## config.mk

```make
export PLATFORM = asap7
export DESIGN_NAME = ram_arbiter
export DESIGN_NICKNAME = d
export VERILOG_FILES = /design/src/rtl/ram_arbiter.sv
export SDC_FILE = /design/constraint.sdc
export NUM_CORES = 1
export LEC_CHECK = 0
export BUFFER_PORTS_ARGS = -buffer_cell BUFx3_ASAP7_75t_R
export CAP_MARGIN = 20
export CORE_MARGIN = 3
export CORE_UTILIZATION = 47
export CORNER = TC
export DETAILED_ROUTE_END_ITERATION = 10
export PLACE_DENSITY = 0.87
export SETUP_SLACK_MARGIN = 40.0
export SYNTH_ARGS = -nofsm -noshare
export SYNTH_HDL_FRONTEND = slang
export SYNTH_SLANG_ARGS = --single-unit
```

## constraint.sdc

```tcl
# times in ps, capacitances in fF
create_clock -name clk -period 580 [get_ports clk]
set_input_delay 58 -clock clk [delete_from_list [all_inputs] [get_ports clk]]
set_output_delay 58 -clock clk [all_outputs]
set_load 0.5 [all_outputs]
```

## src/rtl/ram_arbiter.sv

```systemverilog
// ram_arbiter: shares one Hack data RAM between two requesters.
//   Port A is the CPU data side and port B is the loader/debug side.
//   The RAM has a combinational read of ram_addr and writes on the clock edge
//   when ram_load is high.
//
// Optional feature macro: ARB_ROUND_ROBIN_EN
//   defined   - simultaneous requests in IDLE go to the port that did not own
//               the RAM last (the first contest after reset still goes to A)
//   undefined - simultaneous requests in IDLE always go to A
//
// Ports:
//   clk, reset                      rising-edge clock, synchronous active-high reset
//   x_req/x_lock/x_we/x_addr/x_wdata  requester x (a or b) access request
//   x_gnt                           x owns the RAM (registered)
//   x_ack                           x access accepted this cycle (combinational)
//   x_rvalid/x_rdata                read data, valid the cycle after a read ack
//   ram_addr/ram_in/ram_load        to the RAM
//   ram_out                         from the RAM (combinational read of ram_addr)
module ram_arbiter #(
  parameter int ADDR_W   = 15,
  parameter int DATA_W   = 16,
  parameter int MAX_HOLD = 16
) (
  input  logic              clk,
  input  logic              reset,
  input  logic              a_req,
  input  logic              a_lock,
  input  logic              a_we,
  input  logic [ADDR_W-1:0] a_addr,
  input  logic [DATA_W-1:0] a_wdata,
  output logic              a_gnt,
  output logic              a_ack,
  output logic              a_rvalid,
  output logic [DATA_W-1:0] a_rdata,
  input  logic              b_req,
  input  logic              b_lock,
  input  logic              b_we,
  input  logic [ADDR_W-1:0] b_addr,
  input  logic [DATA_W-1:0] b_wdata,
  output logic              b_gnt,
  output logic              b_ack,
  output logic              b_rvalid,
  output logic [DATA_W-1:0] b_rdata,
  output logic [ADDR_W-1:0] ram_addr,
  output logic [DATA_W-1:0] ram_in,
  output logic              ram_load,
  input  logic [DATA_W-1:0] ram_out
);

  localparam int CNT_W = (MAX_HOLD > 2) ? $clog2(MAX_HOLD) : 1;
  localparam logic [CNT_W-1:0] HOLD_LAST = CNT_W'(MAX_HOLD - 1);

  typedef enum logic [1:0] {
    IDLE  = 2'd0,
    OWN_A = 2'd1,
    OWN_B = 2'd2
  } arbState_t;

  arbState_t        stateR;
  arbState_t        nextStateS;
  logic [CNT_W-1:0] holdCntR;
  logic             holdLastS;
  logic             aGntR;
  logic             bGntR;
  logic             aRvalidR;
  logic             bRvalidR;
  logic [DATA_W-1:0] aRdataR;
  logic [DATA_W-1:0] bRdataR;
  logic             aReadS;
  logic             bReadS;
`ifdef ARB_ROUND_ROBIN_EN
  logic             lastOwnerR;  // 0 = A, 1 = B
`endif

  assign holdLastS = (holdCntR == HOLD_LAST);
  // A read is captured at the edge that ends its ack cycle.
  assign aReadS = (stateR == OWN_A) && a_req && !a_we;
  assign bReadS = (stateR == OWN_B) && b_req && !b_we;

  assign a_gnt    = aGntR;
  assign b_gnt    = bGntR;
  assign a_rvalid = aRvalidR;
  assign b_rvalid = bRvalidR;
  assign a_rdata  = aRdataR;
  assign b_rdata  = bRdataR;

  // Next-state: arbitration in IDLE, release rules while owned (handover first).
  always_comb begin
    nextStateS = stateR;
    case (stateR)
      IDLE: begin
        if (a_req && b_req) begin
`ifdef ARB_ROUND_ROBIN_EN
          if (lastOwnerR) begin
            nextStateS = OWN_A;
          end else begin
            nextStateS = OWN_B;
          end
`else
          nextStateS = OWN_A;
`endif
        end else if (a_req) begin
          nextStateS = OWN_A;
        end else if (b_req) begin
          nextStateS = OWN_B;
        end else begin
          nextStateS = IDLE;
        end
      end
      OWN_A: begin
        if (b_req && (!a_lock || holdLastS)) begin
          nextStateS = OWN_B;
        end else if (!a_req && !a_lock) begin
          nextStateS = IDLE;
        end else begin
          nextStateS = OWN_A;
        end
      end
      OWN_B: begin
        if (a_req && (!b_lock || holdLastS)) begin
          nextStateS = OWN_A;
        end else if (!b_req && !b_lock) begin
          nextStateS = IDLE;
        end else begin
          nextStateS = OWN_B;
        end
      end
      default: nextStateS = IDLE;
    endcase
  end

  // RAM pin mux and acks; ram_load is gated by reset so nothing commits during it.
  always_comb begin
    ram_addr = {ADDR_W{1'b0}};
    ram_in   = {DATA_W{1'b0}};
    ram_load = 1'b0;
    a_ack    = 1'b0;
    b_ack    = 1'b0;
    case (stateR)
      OWN_A: begin
        ram_addr = a_addr;
        ram_in   = a_wdata;
        ram_load = a_we && a_req && !reset;
        a_ack    = a_req;
      end
      OWN_B: begin
        ram_addr = b_addr;
        ram_in   = b_wdata;
        ram_load = b_we && b_req && !reset;
        b_ack    = b_req;
      end
      default: begin
        ram_addr = {ADDR_W{1'b0}};
        ram_in   = {DATA_W{1'b0}};
        ram_load = 1'b0;
        a_ack    = 1'b0;
        b_ack    = 1'b0;
      end
    endcase
  end

  // State, grant flops and hold counter (cleared on any state change, saturating).
  always_ff @(posedge clk) begin
    if (reset) begin
      stateR   <= IDLE;
      aGntR    <= 1'b0;
      bGntR    <= 1'b0;
      holdCntR <= {CNT_W{1'b0}};
    end else begin
      stateR <= nextStateS;
      aGntR  <= (nextStateS == OWN_A);
      bGntR  <= (nextStateS == OWN_B);
      if (nextStateS != stateR) begin
        holdCntR <= {CNT_W{1'b0}};
      end else if ((stateR != IDLE) && !holdLastS) begin
        holdCntR <= holdCntR + CNT_W'(1);
      end else begin
        holdCntR <= holdCntR;
      end
    end
  end

`ifdef ARB_ROUND_ROBIN_EN
  // Remember which port entered ownership most recently (B after reset).
  always_ff @(posedge clk) begin
    if (reset) begin
      lastOwnerR <= 1'b1;
    end else if ((nextStateS == OWN_A) && (stateR != OWN_A)) begin
      lastOwnerR <= 1'b0;
    end else if ((nextStateS == OWN_B) && (stateR != OWN_B)) begin
      lastOwnerR <= 1'b1;
    end else begin
      lastOwnerR <= lastOwnerR;
    end
  end
`endif

  // Read data capture: rdata/rvalid belong to the port that issued the read.
  always_ff @(posedge clk) begin
    if (reset) begin
      aRvalidR <= 1'b0;
      bRvalidR <= 1'b0;
      aRdataR  <= {DATA_W{1'b0}};
      bRdataR  <= {DATA_W{1'b0}};
    end else begin
      aRvalidR <= aReadS;
      bRvalidR <= bReadS;
      if (aReadS) begin
        aRdataR <= ram_out;
      end else begin
        aRdataR <= aRdataR;
      end
      if (bReadS) begin
        bRdataR <= ram_out;
      end else begin
        bRdataR <= bRdataR;
      end
    end
  end

endmodule

```

=== Word level (Yosys, flattened, before mapping) ===
Cells that the tools add are included.

* Register bits: 42
* Latch bits: 0
* RAM bits: 0
* Memory bits (read-only): 0
* Word-level logic and storage cells: 55
* Memories kept: 0

* Add/subtract/negate cells: 1
* $mul: 0
* Div/mod/pow operators: 0
* $lt $le $gt $ge: 0
* Equal/unequal tests: 6
* Shifts and indexed selects: 0
* Muxes and demuxes: 13
* Bitwise logic cells: 0
* Reduce and logical (&&, ||, !) cells: 27

{| class="wikitable"
|+ Operators by type and width
! kind !! count
|-
| 16-bit case mux with 2 select lines || 1
|-
| 15-bit case mux with 2 select lines || 1
|-
| 1-bit logical AND || 14
|-
| 2-bit 2-to-1 mux || 6
|-
| 1-bit logical NOT || 8
|-
| 2-bit case mux with 3 select lines || 1
|-
| 4-bit by 1-bit adder with 4-bit output (second input constant) || 1
|-
| 2-bit by 1-bit equality test with 1-bit output (second input constant) || 2
|-
| 2-bit equality test (second input constant) || 2
|-
| 4-bit equality test (second input constant) || 1
|-
| 1-bit 2-to-1 mux || 3
|-
| 2-bit logical NOT || 1
|-
| 1-bit logical OR || 2
|-
| 2-bit inequality test || 1
|-
| 1-bit case mux with 2 select lines || 1
|-
| 2-bit nonzero test || 1
|-
| 2-bit OR reduction || 1
|}

=== Longest topological paths before layout ===
Gate-level depths: netlist of run 1.

* Depth after elaboration: 7
* Gate-level depth with buffers: 7

=== Worst setup path before layout of run 1 ===
No wires, ideal clock.

* Kind: reg2reg
* From: register holdCntR[1]
* To: register holdCntR[2]
* Library setup time: 20.5 ps
* Data arrival time: 234.3 ps
* Required time: 559.5 ps
* Path slack: 325.3 ps
* Stages on the path, launching flop included: 6
* Path through: DFFHQNx1 > OR4x2 > AND4x2 > AOI221x1 > OR2x2 > AND4x2

* Word-level cells in the longest chain between the ends: 7

{| class="wikitable"
|+ Ends and longest elaborated chain
! item !! line !! text
|-
| start, declared || 61 || <nowiki>logic [CNT_W-1:0] holdCntR;</nowiki>
|-
| start signal, assigned || 168 || <nowiki>holdCntR <= {CNT_W{1'b0}};</nowiki>
|-
| start signal, assigned || 174 || <nowiki>holdCntR <= {CNT_W{1'b0}};</nowiki>
|-
| start signal, assigned || 176 || <nowiki>holdCntR <= holdCntR + CNT_W'(1);</nowiki>
|-
| 4-bit equality test || 75 || <nowiki>assign holdLastS = (holdCntR == HOLD_LAST);</nowiki>
|-
| 1-bit logical OR (on tied branches) || 120, 111 ||
|-
| 1-bit logical AND (on tied branches) || 120, 111 ||
|-
| 2-bit 2-to-1 mux (on tied branches) || 120, 111 ||
|-
| 2-bit case mux with 3 select lines || 90 || <nowiki>case (stateR)</nowiki>
|-
| 2-bit inequality test || 173 || <nowiki>if (nextStateS != stateR) begin</nowiki>
|-
| 2-bit OR reduction (no line) || -- ||
|}

Parallel ways exist; a longest one is shown, timed or not.
A chain may end at the register's enable or synchronous reset.

=== Worst setup path in the final report of run 1 ===
* From: register stateR[1]
* To: output ram_load

* Word-level cells in the longest chain between the ends: 2

{| class="wikitable"
|+ Ends and longest elaborated chain
! item !! line !! text
|-
| start, declared || 59 || <nowiki>arbState_t stateR;</nowiki>
|-
| start signal, assigned || 170 || <nowiki>stateR <= nextStateS;</nowiki>
|-
| 2-bit equality test / 2-bit by 1-bit equality test with 1-bit output (equally long branches) || 139 || <nowiki>case (stateR)</nowiki>
|-
| 1-bit case mux with 2 select lines * || 139 ||
|-
| end, declared || 46 || <nowiki>output logic ram_load,</nowiki>
|}

Mark *: on every way between the ends. The rest lies on a longest branch, timed or not.

==> impl_metrics.json, run 1 <==
{
  "die-area_um2": 196,
  "crit_type": "flop to output port",
  "fmax_ghz": 2.79,
  "tns_ps": 0,
  "coreArea_um2": 60.0,
  "crit_chain": "INVx4 -> AND2x2 -> AO32x1 -> AND2x2 -> BUFx3",
  "dr_wl_m3_um": 394,
  "start_kind": "flop",
  "power.leakage_nw": 46.5,
  "syn_inst": 238,
  "drv_cap": 0,
  "h-tree-depth": 2,
  "wire_per_inst_um": 2.67,
  "drc_errors": 0,
  "critPathMaxStageDelay_ps": 86,
  "syn_avg_cell_area_um2": 0.126,
  "end_kind": "output port",
  "clkPwrFrac": 0.295,
  "ff2ff_setup_slack_ps": 289,
  "cts_inserted_buffers": 5,
  "final-hold-violation-count": 0,
  "grt_max_degree": 36,
  "die_x_um": 14.0,
  "num_io_pins": 156,
  "cts_setup_buffers": 0,
  "finalWirelength_um": 1170,
  "place_congestion": 0.514,
  "p_seq_frac": 0.454,
  "n_antenna_cell": 0,
  "reg2reg_depth": 5,
  "finalPower_uw": 194,
  "m4_length_um": 332,
  "p_comb_frac": 0.251,
  "yosys_warnings": 1,
  "swShare": 0.242,
  "root_buffer": "BUFx2",
  "setup_viol": 0,
  "ys_seq_area_frac": 0.389,
  "power_density_nw_per_um2": 4320,
  "die_y_um": 14.0,
  "synth-seq-cells": 40,
  "r2r_start": "stateR[0]$_SDFF_PP0_",
  "path_clk_slew_ps": 37,
  "ir_worst_vdd_mv": 1.47,
  "clock_skew_ps": 4.47,
  "drive_gt1_frac": 0.560,
  "start_util": 0.500,
  "grt_pass1_vias": 2629,
  "worst_pin_slew_ps": 182,
  "grt_pass1_wl_um": 1630,
  "min_path_type": "input pin to flop",
  "grt_setup_unrepaired": "false",
  "crit_slowest_cell": "DFFHQNx1",
  "grt_usage": 0.0688,
  "overflow": 0,
  "fin_nets": 469,
  "min-delay-start": "reset",
  "syn_nets": 324,
  "critPathMaxFanout": 32,
  "arrival_ps": 300,
  "vias_per_cell": 6.37,
  "drv_slew": 0,
  "hpwl_um": 1010,
  "drt-pass1-iter-count": 2,
  "areaGrowthSynthToFinish_pct": 49.7,
  "synthDistinctLibCells": 25,
  "drtIter0Drc": 57,
  "slew_headroom": 0.430,
  "rr_endpoint": "holdCntR[2]$_SDFFE_PP0P_",
  "crit_top_cell": "AND2x2",
  "m2_length_um": 384,
  "min_to": "a_rvalid$_SDFF_PP0_",
  "hold_depth": 2,
  "cts_max_path_buffers": 2,
  "port_buffers": 155,
  "status": "finished clean",
  "cts_resized": 0,
  "synth_area_um2": 30.0,
  "cts_tree": "built",
  "ctsHoldBuffers": 0,
  "intPower_uw": 147,
  "via_count": 2802,
  "clock_latency_ps": 53,
  "num_rows": 28,
  "nFillCells": 344,
  "ant_nets": 0,
  "switching_power_uw": 47.1,
  "cts.sinks": 40,
  "worst-endpoint-required_ps": 522,
  "fin_crit_ps": 358,
  "finalCritPeriodShare": 0.617
}
==> critical path, delay by kind of cell, from the launching register on <==
kind                   cells  cell delay [ps]
and+or+nand+nor            2               73
AOI/OAI and AO/OA          1               45
buffers and inverters      2               41
DFF                        1               86
==> cell type report <==
| class | instances | area, um2 | area share |
|---|---|---|---|
| sequential | 40 | 11.7 | 0.260 |
| multi-input combinational | 137 | 15.0 | 0.334 |
| tap | 56 | 1.63 | 0.0364 |
| clock buffer | 8 | 0.991 | 0.0221 |
| inverter | 42 | 1.90 | 0.0422 |
| timing repair buffer | 157 | 13.7 | 0.306 |
==> metal layers <==
layer | vias to the layer above | global-route usage | part of all wire
M5 | 0 | 0.0255 | 0.053
M1 | 1110 | - | -
M7 | - | 0 | 0
M4 | 48 | 0.0956 | 0.28
M3 | 224 | 0.101 | 0.34
M2 | 1420 | 0.126 | 0.33
M6 | 0 | 0 | 0
==> cell usage in the layout, fill, tap and decap left out <==
master | Yosys | layout
BUFx3 | 4 | 157
INVx1 | 40 | 40
DFFHQNx1 | 40 | 40
NAND2x1 | 38 | 38
OA211x2 | 34 | 34
AO22x1 | 31 | 31
BUFx2 | 15 | 6
AND2x2 | 5 | 5
AND3x1 | 5 | 5
AO21x1 | 4 | 4
OR4x1 | 3 | 3
OA21x2 | 3 | 3
NOR2x1 | 3 | 3
AND4x2 | 2 | 2
INVx4 | 1 | 1
INVx2 | 1 | 1
AO32x1 | 1 | 1
OR4x2 | 1 | 1
AO31x2 | 1 | 1
OAI21x1 | 1 | 1
AOI221x1 | 1 | 1
OR2x2 | 1 | 1
AO211x2 | 1 | 1
OR3x1 | 1 | 1
AND4x1 | 1 | 1
BUFx4f | 0 | 1
BUFx24 | 0 | 1
==> cells by family (layout without fill, tap and decap cells) <==
| kind of cell | Yosys count | after routing | share of synthesized area |
|---|---|---|---|
| and+or+nand+nor | 60 | 60 | 0.180 |
| DFF | 40 | 40 | 0.389 |
| buffers and inverters | 61 | 207 | 0.111 |
| AOI/OAI and AO/OA | 77 | 77 | 0.320 |
==> synthesized netlist by cell type <==
cell type	count	share of area
AND2x2	5	0.015
AND3x1	5	0.015
AND4x1	1	0.0034
AND4x2	2	0.0078
AO211x2	1	0.0078
AO21x1	4	0.012
AO22x1	31	0.14
AO31x2	1	0.0078
AO32x1	1	0.0039
AOI221x1	1	0.0068
BUFx2	15	0.036
BUFx3	4	0.012
DFFHQNx1	40	0.39
INVx1	40	0.058
INVx2	1	0.0019
INVx4	1	0.0029
NAND2x1	38	0.11
NOR2x1	3	0.0088
OA211x2	34	0.13
OA21x2	3	0.010
OAI21x1	1	0.0039
OR2x2	1	0.0029
OR3x1	1	0.0029
OR4x1	3	0.010
OR4x2	1	0.0039
==> state kept, by name, summed over array words and instances (netlist names) <==
| register | cells |
|---|---|
| holdCntR | 4 |
| a_rvalid | 1 |
| b_rdata | 16 |
| a_rdata | 16 |
| b_rvalid | 1 |
| stateR | 2 |
==> power by group through the flow <==
stage	clock (mW)	combinational (mW)	sequential [mW]
finish	0.0573	0.0487	0.0880
global route	0.0603	0.0515	0.0882
CTS	0.0576	0.0494	0.0880
detailed placement	0	0.0493	0.0917
global placement	0	0.0488	0.0917
floorplan	0	0.0219	0.0907
==> worst max-delay path by stage <==
stage | start | end | slack, ps | cells past startpoint
finish | stateR[1]$_SDFF_PP0_ | ram_load | 222 | 5
global route | stateR[1]$_SDFF_PP0_ | ram_load | 209 | 5
floorplan | holdCntR[1]$_SDFFE_PP0P_ | holdCntR[2]$_SDFFE_PP0P_ | 325 | 5
global placement | stateR[1]$_SDFF_PP0_ | ram_load | 292 | 5
CTS | stateR[1]$_SDFF_PP0_ | ram_load | 220 | 5
detailed placement | stateR[1]$_SDFF_PP0_ | ram_load | 286 | 5
==> through the flow <==
stage | area [um2] | hold WS (ps) | setup slack [ps] | cells | util
after CTS | 44.9 | 13.4 | 220 | 440 | 0.748
after detailed placement | 43.9 | 69.4 | 286 | 432 | 0.732
after global routing | 44.9 | 11.3 | 209 | 440 | 0.748
after floorplan | 30.0 | 55.4 | 325 | 238 | -
final | 44.9 | 14.5 | 222 | 440 | 0.748
after global placement | 43.9 | 69.8 | 292 | 432 | 0.732
Note: power is estimated with default switching activity, not from simulation.
==> run 2: changes to the inputs <==
--- a/config.mk
+++ b/config.mk
@@ -5,13 +5,14 @@
 export SDC_FILE = /design/constraint.sdc
 export NUM_CORES = 1
 export LEC_CHECK = 0
+export ABC_AREA = 1
 export BUFFER_PORTS_ARGS = -buffer_cell BUFx3_ASAP7_75t_R
 export CAP_MARGIN = 20
 export CORE_MARGIN = 3
-export CORE_UTILIZATION = 47
+export CORE_UTILIZATION = 45
 export CORNER = TC
 export DETAILED_ROUTE_END_ITERATION = 10
-export PLACE_DENSITY = 0.87
+export PLACE_DENSITY = 0.82
 export SETUP_SLACK_MARGIN = 40.0
 export SYNTH_ARGS = -nofsm -noshare
 export SYNTH_HDL_FRONTEND = slang
==> constraint.sdc (replaced) <==
# times in ps, capacitances in fF
create_clock -name clk -period 353 [get_ports clk]
set_input_delay 35.3 -clock clk [delete_from_list [all_inputs] [get_ports clk]]
set_output_delay 35.3 -clock clk [all_outputs]
set_load 0.5 [all_outputs]
==> run 2 against run 1 <==
  * Worst hold slack got worse by 7.5 ps
  * Sequential cell count unchanged
  * Critical path type unchanged
  * Via count increased by 5.9%
==> impl_metrics.json, run 2 <==
{
  "power.leakage_nw": 53.0,
  "ys_async_sr_fraction": 0,
  "drv_slew": 0,
  "cts_max_path_buffers": 2,
  "worst-endpoint-required_ps": 318,
  "grt_usage": 0.0665,
  "clock_skew_ps": 5.40,
  "ant_nets": 0,
  "synthAdderAreaFrac": 0,
  "final-hold-violation-count": 0,
  "n_antenna_cell": 0,
  "grt_pass1_vias": 2915,
  "yosys-top-cells-count": "66 x OA21x2, 46 x INVx1, 40 x DFFHQNx1, 31 x AO22x1, 12 x NOR2x1",
  "hpwl_um": 999,
  "crit_path_start": "stateR[1]$_SDFF_PP0_",
  "synth_most_common_cell": "OA21x2",
  "port_buffers": 155,
  "drt-pass1-iter-count": 3,
  "synth_compound_area_frac": 0.395,
  "reg2reg_depth": 6,
  "place_inst": 455,
  "drtIter0Drc": 66,
  "crit_type": "flop to output port",
  "final_cell_mix": "157 x BUFx3, 66 x OA21x2, 44 x INVx1, 38 x DFFHQNx1, 31 x AO22x1",
  "critPathMaxFanout": 5,
  "status": "finished clean",
  "die-area_um2": 207,
  "die_x_um": 14.4,
  "synth_area_um2": 31.6,
  "yosys.area.top_type_share": 0.369,
  "start_util": 0.470,
  "layout_commonest_cell": "BUFx3",
  "via_count": 2966,
  "synth-seq-cells": 40,
  "power_density_nw_per_um2": 6820,
  "arrival_ps": 269,
  "ir_worst_vdd_mv": 2.43,
  "start_kind": "flop",
  "yosys.area.top_type": "DFFHQNx1",
  "end_kind": "output port",
  "path_clk_slew_ps": 36,
  "syn_avg_cell_area_um2": 0.126,
  "die_y_um": 14.4,
  "h-tree-depth": 2,
  "rr_endpoint": "b_rdata[14]$_SDFFE_PP0P_",
  "cts.sinks": 40,
  "r2r_start": "stateR[0]$_SDFF_PP0_",
  "slew_headroom": 0.609,
  "ff2ff_setup_slack_ps": 98,
  "synth_ff_type": "DFFHQNx1",
  "m2_length_um": 357,
  "finalWirelength_um": 1180,
  "synth-simple-area-share": 0.114,
  "tns_ps": 0,
  "overflow": 0,
  "drive_gt1_frac": 0.637,
  "root_buffer": "BUFx2",
  "worst_pin_slew_ps": 125,
  "m4_length_um": 159,
  "nFillCells": 393,
  "stdcell_count": 481,
  "grt_pass1_wl_um": 1710,
  "wire_per_inst_um": 2.46,
  "cts_inserted_buffers": 5,
  "areaGrowthSynthToFinish_pct": 53.1,
  "synth_xor_xnor_area_share": 0.00507,
  "num_rows": 30,
  "min_path_type": "input pin to flop",
  "setup_viol": 0,
  "fmax_ghz": 3.29,
  "ys_seq_area_frac": 0.369,
  "coreArea_um2": 67.4,
  "fin_crit_ps": 304,
  "synthDistinctLibCells": 24,
  "syn_inst": 251,
  "syn_nets": 337,
  "num_io_pins": 156,
  "fin_nets": 507,
  "critPathCapture": "ram_load",
  "vias_per_cell": 6.17,
  "place_congestion": 0.531,
  "finalCritPeriodShare": 0.862,
  "drc_errors": 0,
  "synthTopCellsByArea": "DFFHQNx1 37%, OA21x2 21%, AO22x1 13%",
  "yosys_warnings": 1,
  "clock_latency_ps": 53,
  "finalPower_uw": 331,
  "drv_cap": 0,
  "synth_comb_area_leader": "compound AO/OA/AOI/OAI gates",
  "dr_wl_m3_um": 476,
  "cts_tree": "built",
  "grt_max_degree": 32,
  "grt_setup_unrepaired": "true"
}
==> run 2: cell count changes after synthesis, moves of 4 or more <==
cell,change
OA21x2,+63
OA211x2,-34
INVx1,+6
NAND2x1,-30
OAI21x1,+4
BUFx3,-4
BUFx2,-6
NOR2x1,+9
AOI21x1,+5
==> run 2: how the worst min path moves through the flow <==
| stage | startpoint | endpoint | slack, ps | cells after the start |
|---|---|---|---|---|
| 3_5_place_dp | ram_out[1] | b_rdata[1]$_SDFFE_PP0P_ | 62 | 2 |
| 2_1_floorplan | ram_out[0] | a_rdata[0]$_SDFFE_PP0P_ | 46 | 1 |
| 6_report | b_we | b_rvalid$_SDFF_PP0_ | 7 | 3 |
| 3_3_place_gp | ram_out[10] | a_rdata[10]$_SDFFE_PP0P_ | 62 | 2 |
| 4_1_cts | ram_out[12] | a_rdata[12]$_SDFFE_PP0P_ | 0.04 | 2 |
| 5_1_grt | b_we | b_rvalid$_SDFF_PP0_ | 4 | 3 |
==> run 2: area by class of cell <==
type / count / area, um2 / area share
timing repair buffer: 176 / 15.3 / 0.317
clock buffer: 7 / 1.01 / 0.0208
multi-input combinational: 148 / 16.3 / 0.336
inverter: 50 / 2.39 / 0.0494
sequential: 40 / 11.7 / 0.241
tap: 60 / 1.75 / 0.0361
==> run 2: report_power, final <==
group	switching (mW)	internal, mW
registers	0.00221	0.140
logic	0.0356	0.0557
clock network	0.0429	0.0544
total	0.0807	0.250
==> run 2: cells by family after synthesis <==
kind of cell,count (synthesis)
xor gates and xnor gates,1
AOI/OAI and AO/OA,112
and+or+nand+nor,35
DFF,40
buffers and inverters,63
==> run 2: per-layer routing <==
metal | global-route usage | share of wire
M2 | 0.109 | 0.30
M3 | 0.117 | 0.40
M4 | 0.0456 | 0.13
M5 | 0.0599 | 0.16
M6 | 0 | 0
M7 | 0 | 0
==> run 2: worst max-delay path, cell delays in order, from the launching register on <==
cell and delay (ps):
DFFHQNx2 76, BUFx6f 26, INVx5 9, NAND2x2 16, NOR2x2 18, AO32x1 27
AND3x1 24, BUFx3 18
==> run 2: per-stage QoR <==
step	utilization	worst slack [ps]	hold WS, ps	instance area [um2]
finish	0.719	48.6	7.00	48.4
CTS	0.717	42.8	0.0448	48.3
global route	0.719	39.8	4.09	48.4
global placement	0.679	69.0	62.4	45.8
floorplan	-	113	46.1	31.6
detailed placement	0.679	65.7	62.5	45.8
==> run 2: repair_timing <==
action | in CTS | in global routing
setup endpoints to repair | 31 | 31
resized for setup | 4 | 4
hold buffers | 15 | 1
setup buffers | 3 | 0
cloned | 0 | 0
endpoints found under the hold margin | 30 | 2
==> run 3: changes to the inputs <==
--- a/config.mk
+++ b/config.mk
@@ -8,7 +8,7 @@
 export ABC_AREA = 1
 export BUFFER_PORTS_ARGS = -buffer_cell BUFx3_ASAP7_75t_R
 export CAP_MARGIN = 20
-export CORE_MARGIN = 3
+export CORE_MARGIN = 1.5
 export CORE_UTILIZATION = 45
 export CORNER = TC
 export DETAILED_ROUTE_END_ITERATION = 10
==> run 3 against run 2 <==
  * Non-clock buffer count is 1 lower
  * Largest cell class unchanged
  * Combinational power is 3.0% lower
  * Routed wire length is 20% lower
  * Critical path type unchanged
  * First-iteration DRC count is 38% lower
  * Cell count is 0.21% lower
  * Die area is 37% lower
  * Core utilization is 1.3 points lower
  * Sequential share of layout area is 0.29 points higher
  * Sequential cell count stayed put
  * Register-to-register slack worse by 6 ps
  * Critical path depth is 1 lower
==> impl_metrics.json, run 3 (synthesis results as in run 2) <==
{
  "layout_commonest_cell": "BUFx3",
  "fin_nets": 506,
  "worst_pin_slew_ps": 97.9,
  "cts_tree": "built",
  "grt_usage": 0.0862,
  "n_antenna_cell": 0,
  "crit_type": "flop to output port",
  "vias_per_cell": 6.16,
  "hold_depth": 3,
  "min-delay-start": "b_we",
  "setup_viol": 0,
  "critPathMaxFanout": 32,
  "coreArea_um2": 67.8,
  "root_buffer": "BUFx2",
  "die_y_um": 11.4,
  "slew_headroom": 0.694,
  "status": "finished clean",
  "drt-pass1-iter-count": 2,
  "crit_path_start": "stateR[0]$_SDFF_PP0_",
  "cts_inserted_buffers": 5,
  "drtIter0Drc": 41,
  "ff2ff_setup_slack_ps": 92,
  "drv_cap": 0,
  "min_to": "b_rvalid$_SDFF_PP0_",
  "drive_gt1_frac": 0.633,
  "wire_per_inst_um": 1.96,
  "via_count": 2959,
  "min_path_type": "input pin to flop",
  "die-area_um2": 130,
  "reg2reg_depth": 7,
  "cts_max_path_buffers": 2,
  "die_x_um": 11.4,
  "drv_slew": 0,
  "clock_skew_ps": 5.09,
  "power_density_nw_per_um2": 6280,
  "final-hold-violation-count": 0,
  "end_kind": "output port",
  "start_util": 0.467,
  "power.leakage_nw": 51.9,
  "crit_slowest_cell": "DFFHQNx2",
  "r2r_start": "stateR[0]$_SDFF_PP0_",
  "worst-endpoint-required_ps": 318,
  "clock_latency_ps": 51,
  "fin_crit_ps": 298,
  "final_cell_mix": "158 x BUFx3, 66 x OA21x2, 45 x INVx1, 38 x DFFHQNx1, 31 x AO22x1",
  "rr_endpoint": "a_rdata[3]$_SDFFE_PP0P_",
  "grt_max_degree": 38,
  "overflow": 0,
  "ant_nets": 0,
  "num_io_pins": 156,
  "ir_worst_vdd_mv": 2.09,
  "hpwl_um": 774,
  "h-tree-depth": 2,
  "start_kind": "flop",
  "cts.sinks": 40,
  "critPathMaxStageDelay_ps": 78,
  "port_buffers": 155,
  "finalWirelength_um": 942,
  "place_congestion": 0.554,
  "num_rows": 30,
  "drc_errors": 0,
  "crit_chain": "INVx4 -> NAND2x2 -> INVx1 -> BUFx6f -> AO22x1 -> BUFx3",
  "grt_pass1_vias": 2851,
  "grt_pass1_wl_um": 1390,
  "grt_setup_unrepaired": "false",
  "tns_ps": 0,
  "worst_hold_slack_ps": 6.46,
  "finalCritPeriodShare": 0.845,
  "fmax_ghz": 3.35,
  "areaGrowthSynthToFinish_pct": 51.3,
  "arrival_ps": 263,
  "path_clk_slew_ps": 34,
  "nFillCells": 391
}
-- run 3: how the worst max path moves through the flow --
stage / endpoint / cells past startpoint / slack (ps)
after detailed placement: ram_in[9] / 5 / 62
after floorplan: holdCntR[0]$_SDFFE_PP0P_ / 7 / 113
after global placement: ram_in[10] / 5 / 68
after global routing: ram_in[10] / 6 / 45
after CTS: ram_in[9] / 6 / 41
final: ram_in[9] / 6 / 55
-- run 3: layer usage --
| metal | share of wire | GRT usage | routed length (um) |
|---|---|---|---|
| M2 | 0.34 | 0.171 | 317 |
| M7 | 0 | 0 | 0 |
| M5 | 0.14 | 0.0538 | 129 |
| M4 | 0.094 | 0.0308 | 89 |
| M6 | 0 | 0 | 0 |
| M3 | 0.43 | 0.168 | 405 |
-- run 3: power breakdown --
part	leakage (nW)	total, mW	switching, mW	internal, mW
sequential	8.92	0.143	0.00263	0.140
combinational	42.2	0.0886	0.0337	0.0549
clock	0.716	0.0697	0.0405	0.0291
-- run 3: critical path: cells and delay by family (launching register included) --
family | cells | cell delay (ps)
buffers and inverters | 4 | 74
and+or+nand+nor | 1 | 19
AOI/OAI and AO/OA | 1 | 34
DFF | 1 | 78
-- run 3: metrics by stage --
stage	setup slack [ps]	cells	cell area (um2)	utilization	power, mW
finish	54.9	480	47.9	0.706	0.301
global placement	68.3	455	45.8	0.675	0.233
detailed placement	62.4	455	45.8	0.675	0.233
floorplan	113	251	31.6	-	0.189
CTS	40.5	476	47.5	0.700	0.301
global route	45.2	480	47.9	0.706	0.310
-- run 3: timing repair --
item                                    4_1_cts  5_1_grt
pin swaps                                     0        1
resized for setup                             3        4
hold buffers                                 13        3
setup buffers                                 1        1
endpoints found under the hold margin        25        6
endpoints found under the setup margin       31       31
-- run 3: final cells by class --
class,count,area (um2),area share
flip-flops and latches,40,11.7,0.244
well taps,60,1.75,0.0366
multi-input cells,148,16.3,0.340
inverters,50,2.38,0.0496
clock buffers,7,0.642,0.0134
repair buffers,175,15.1,0.316
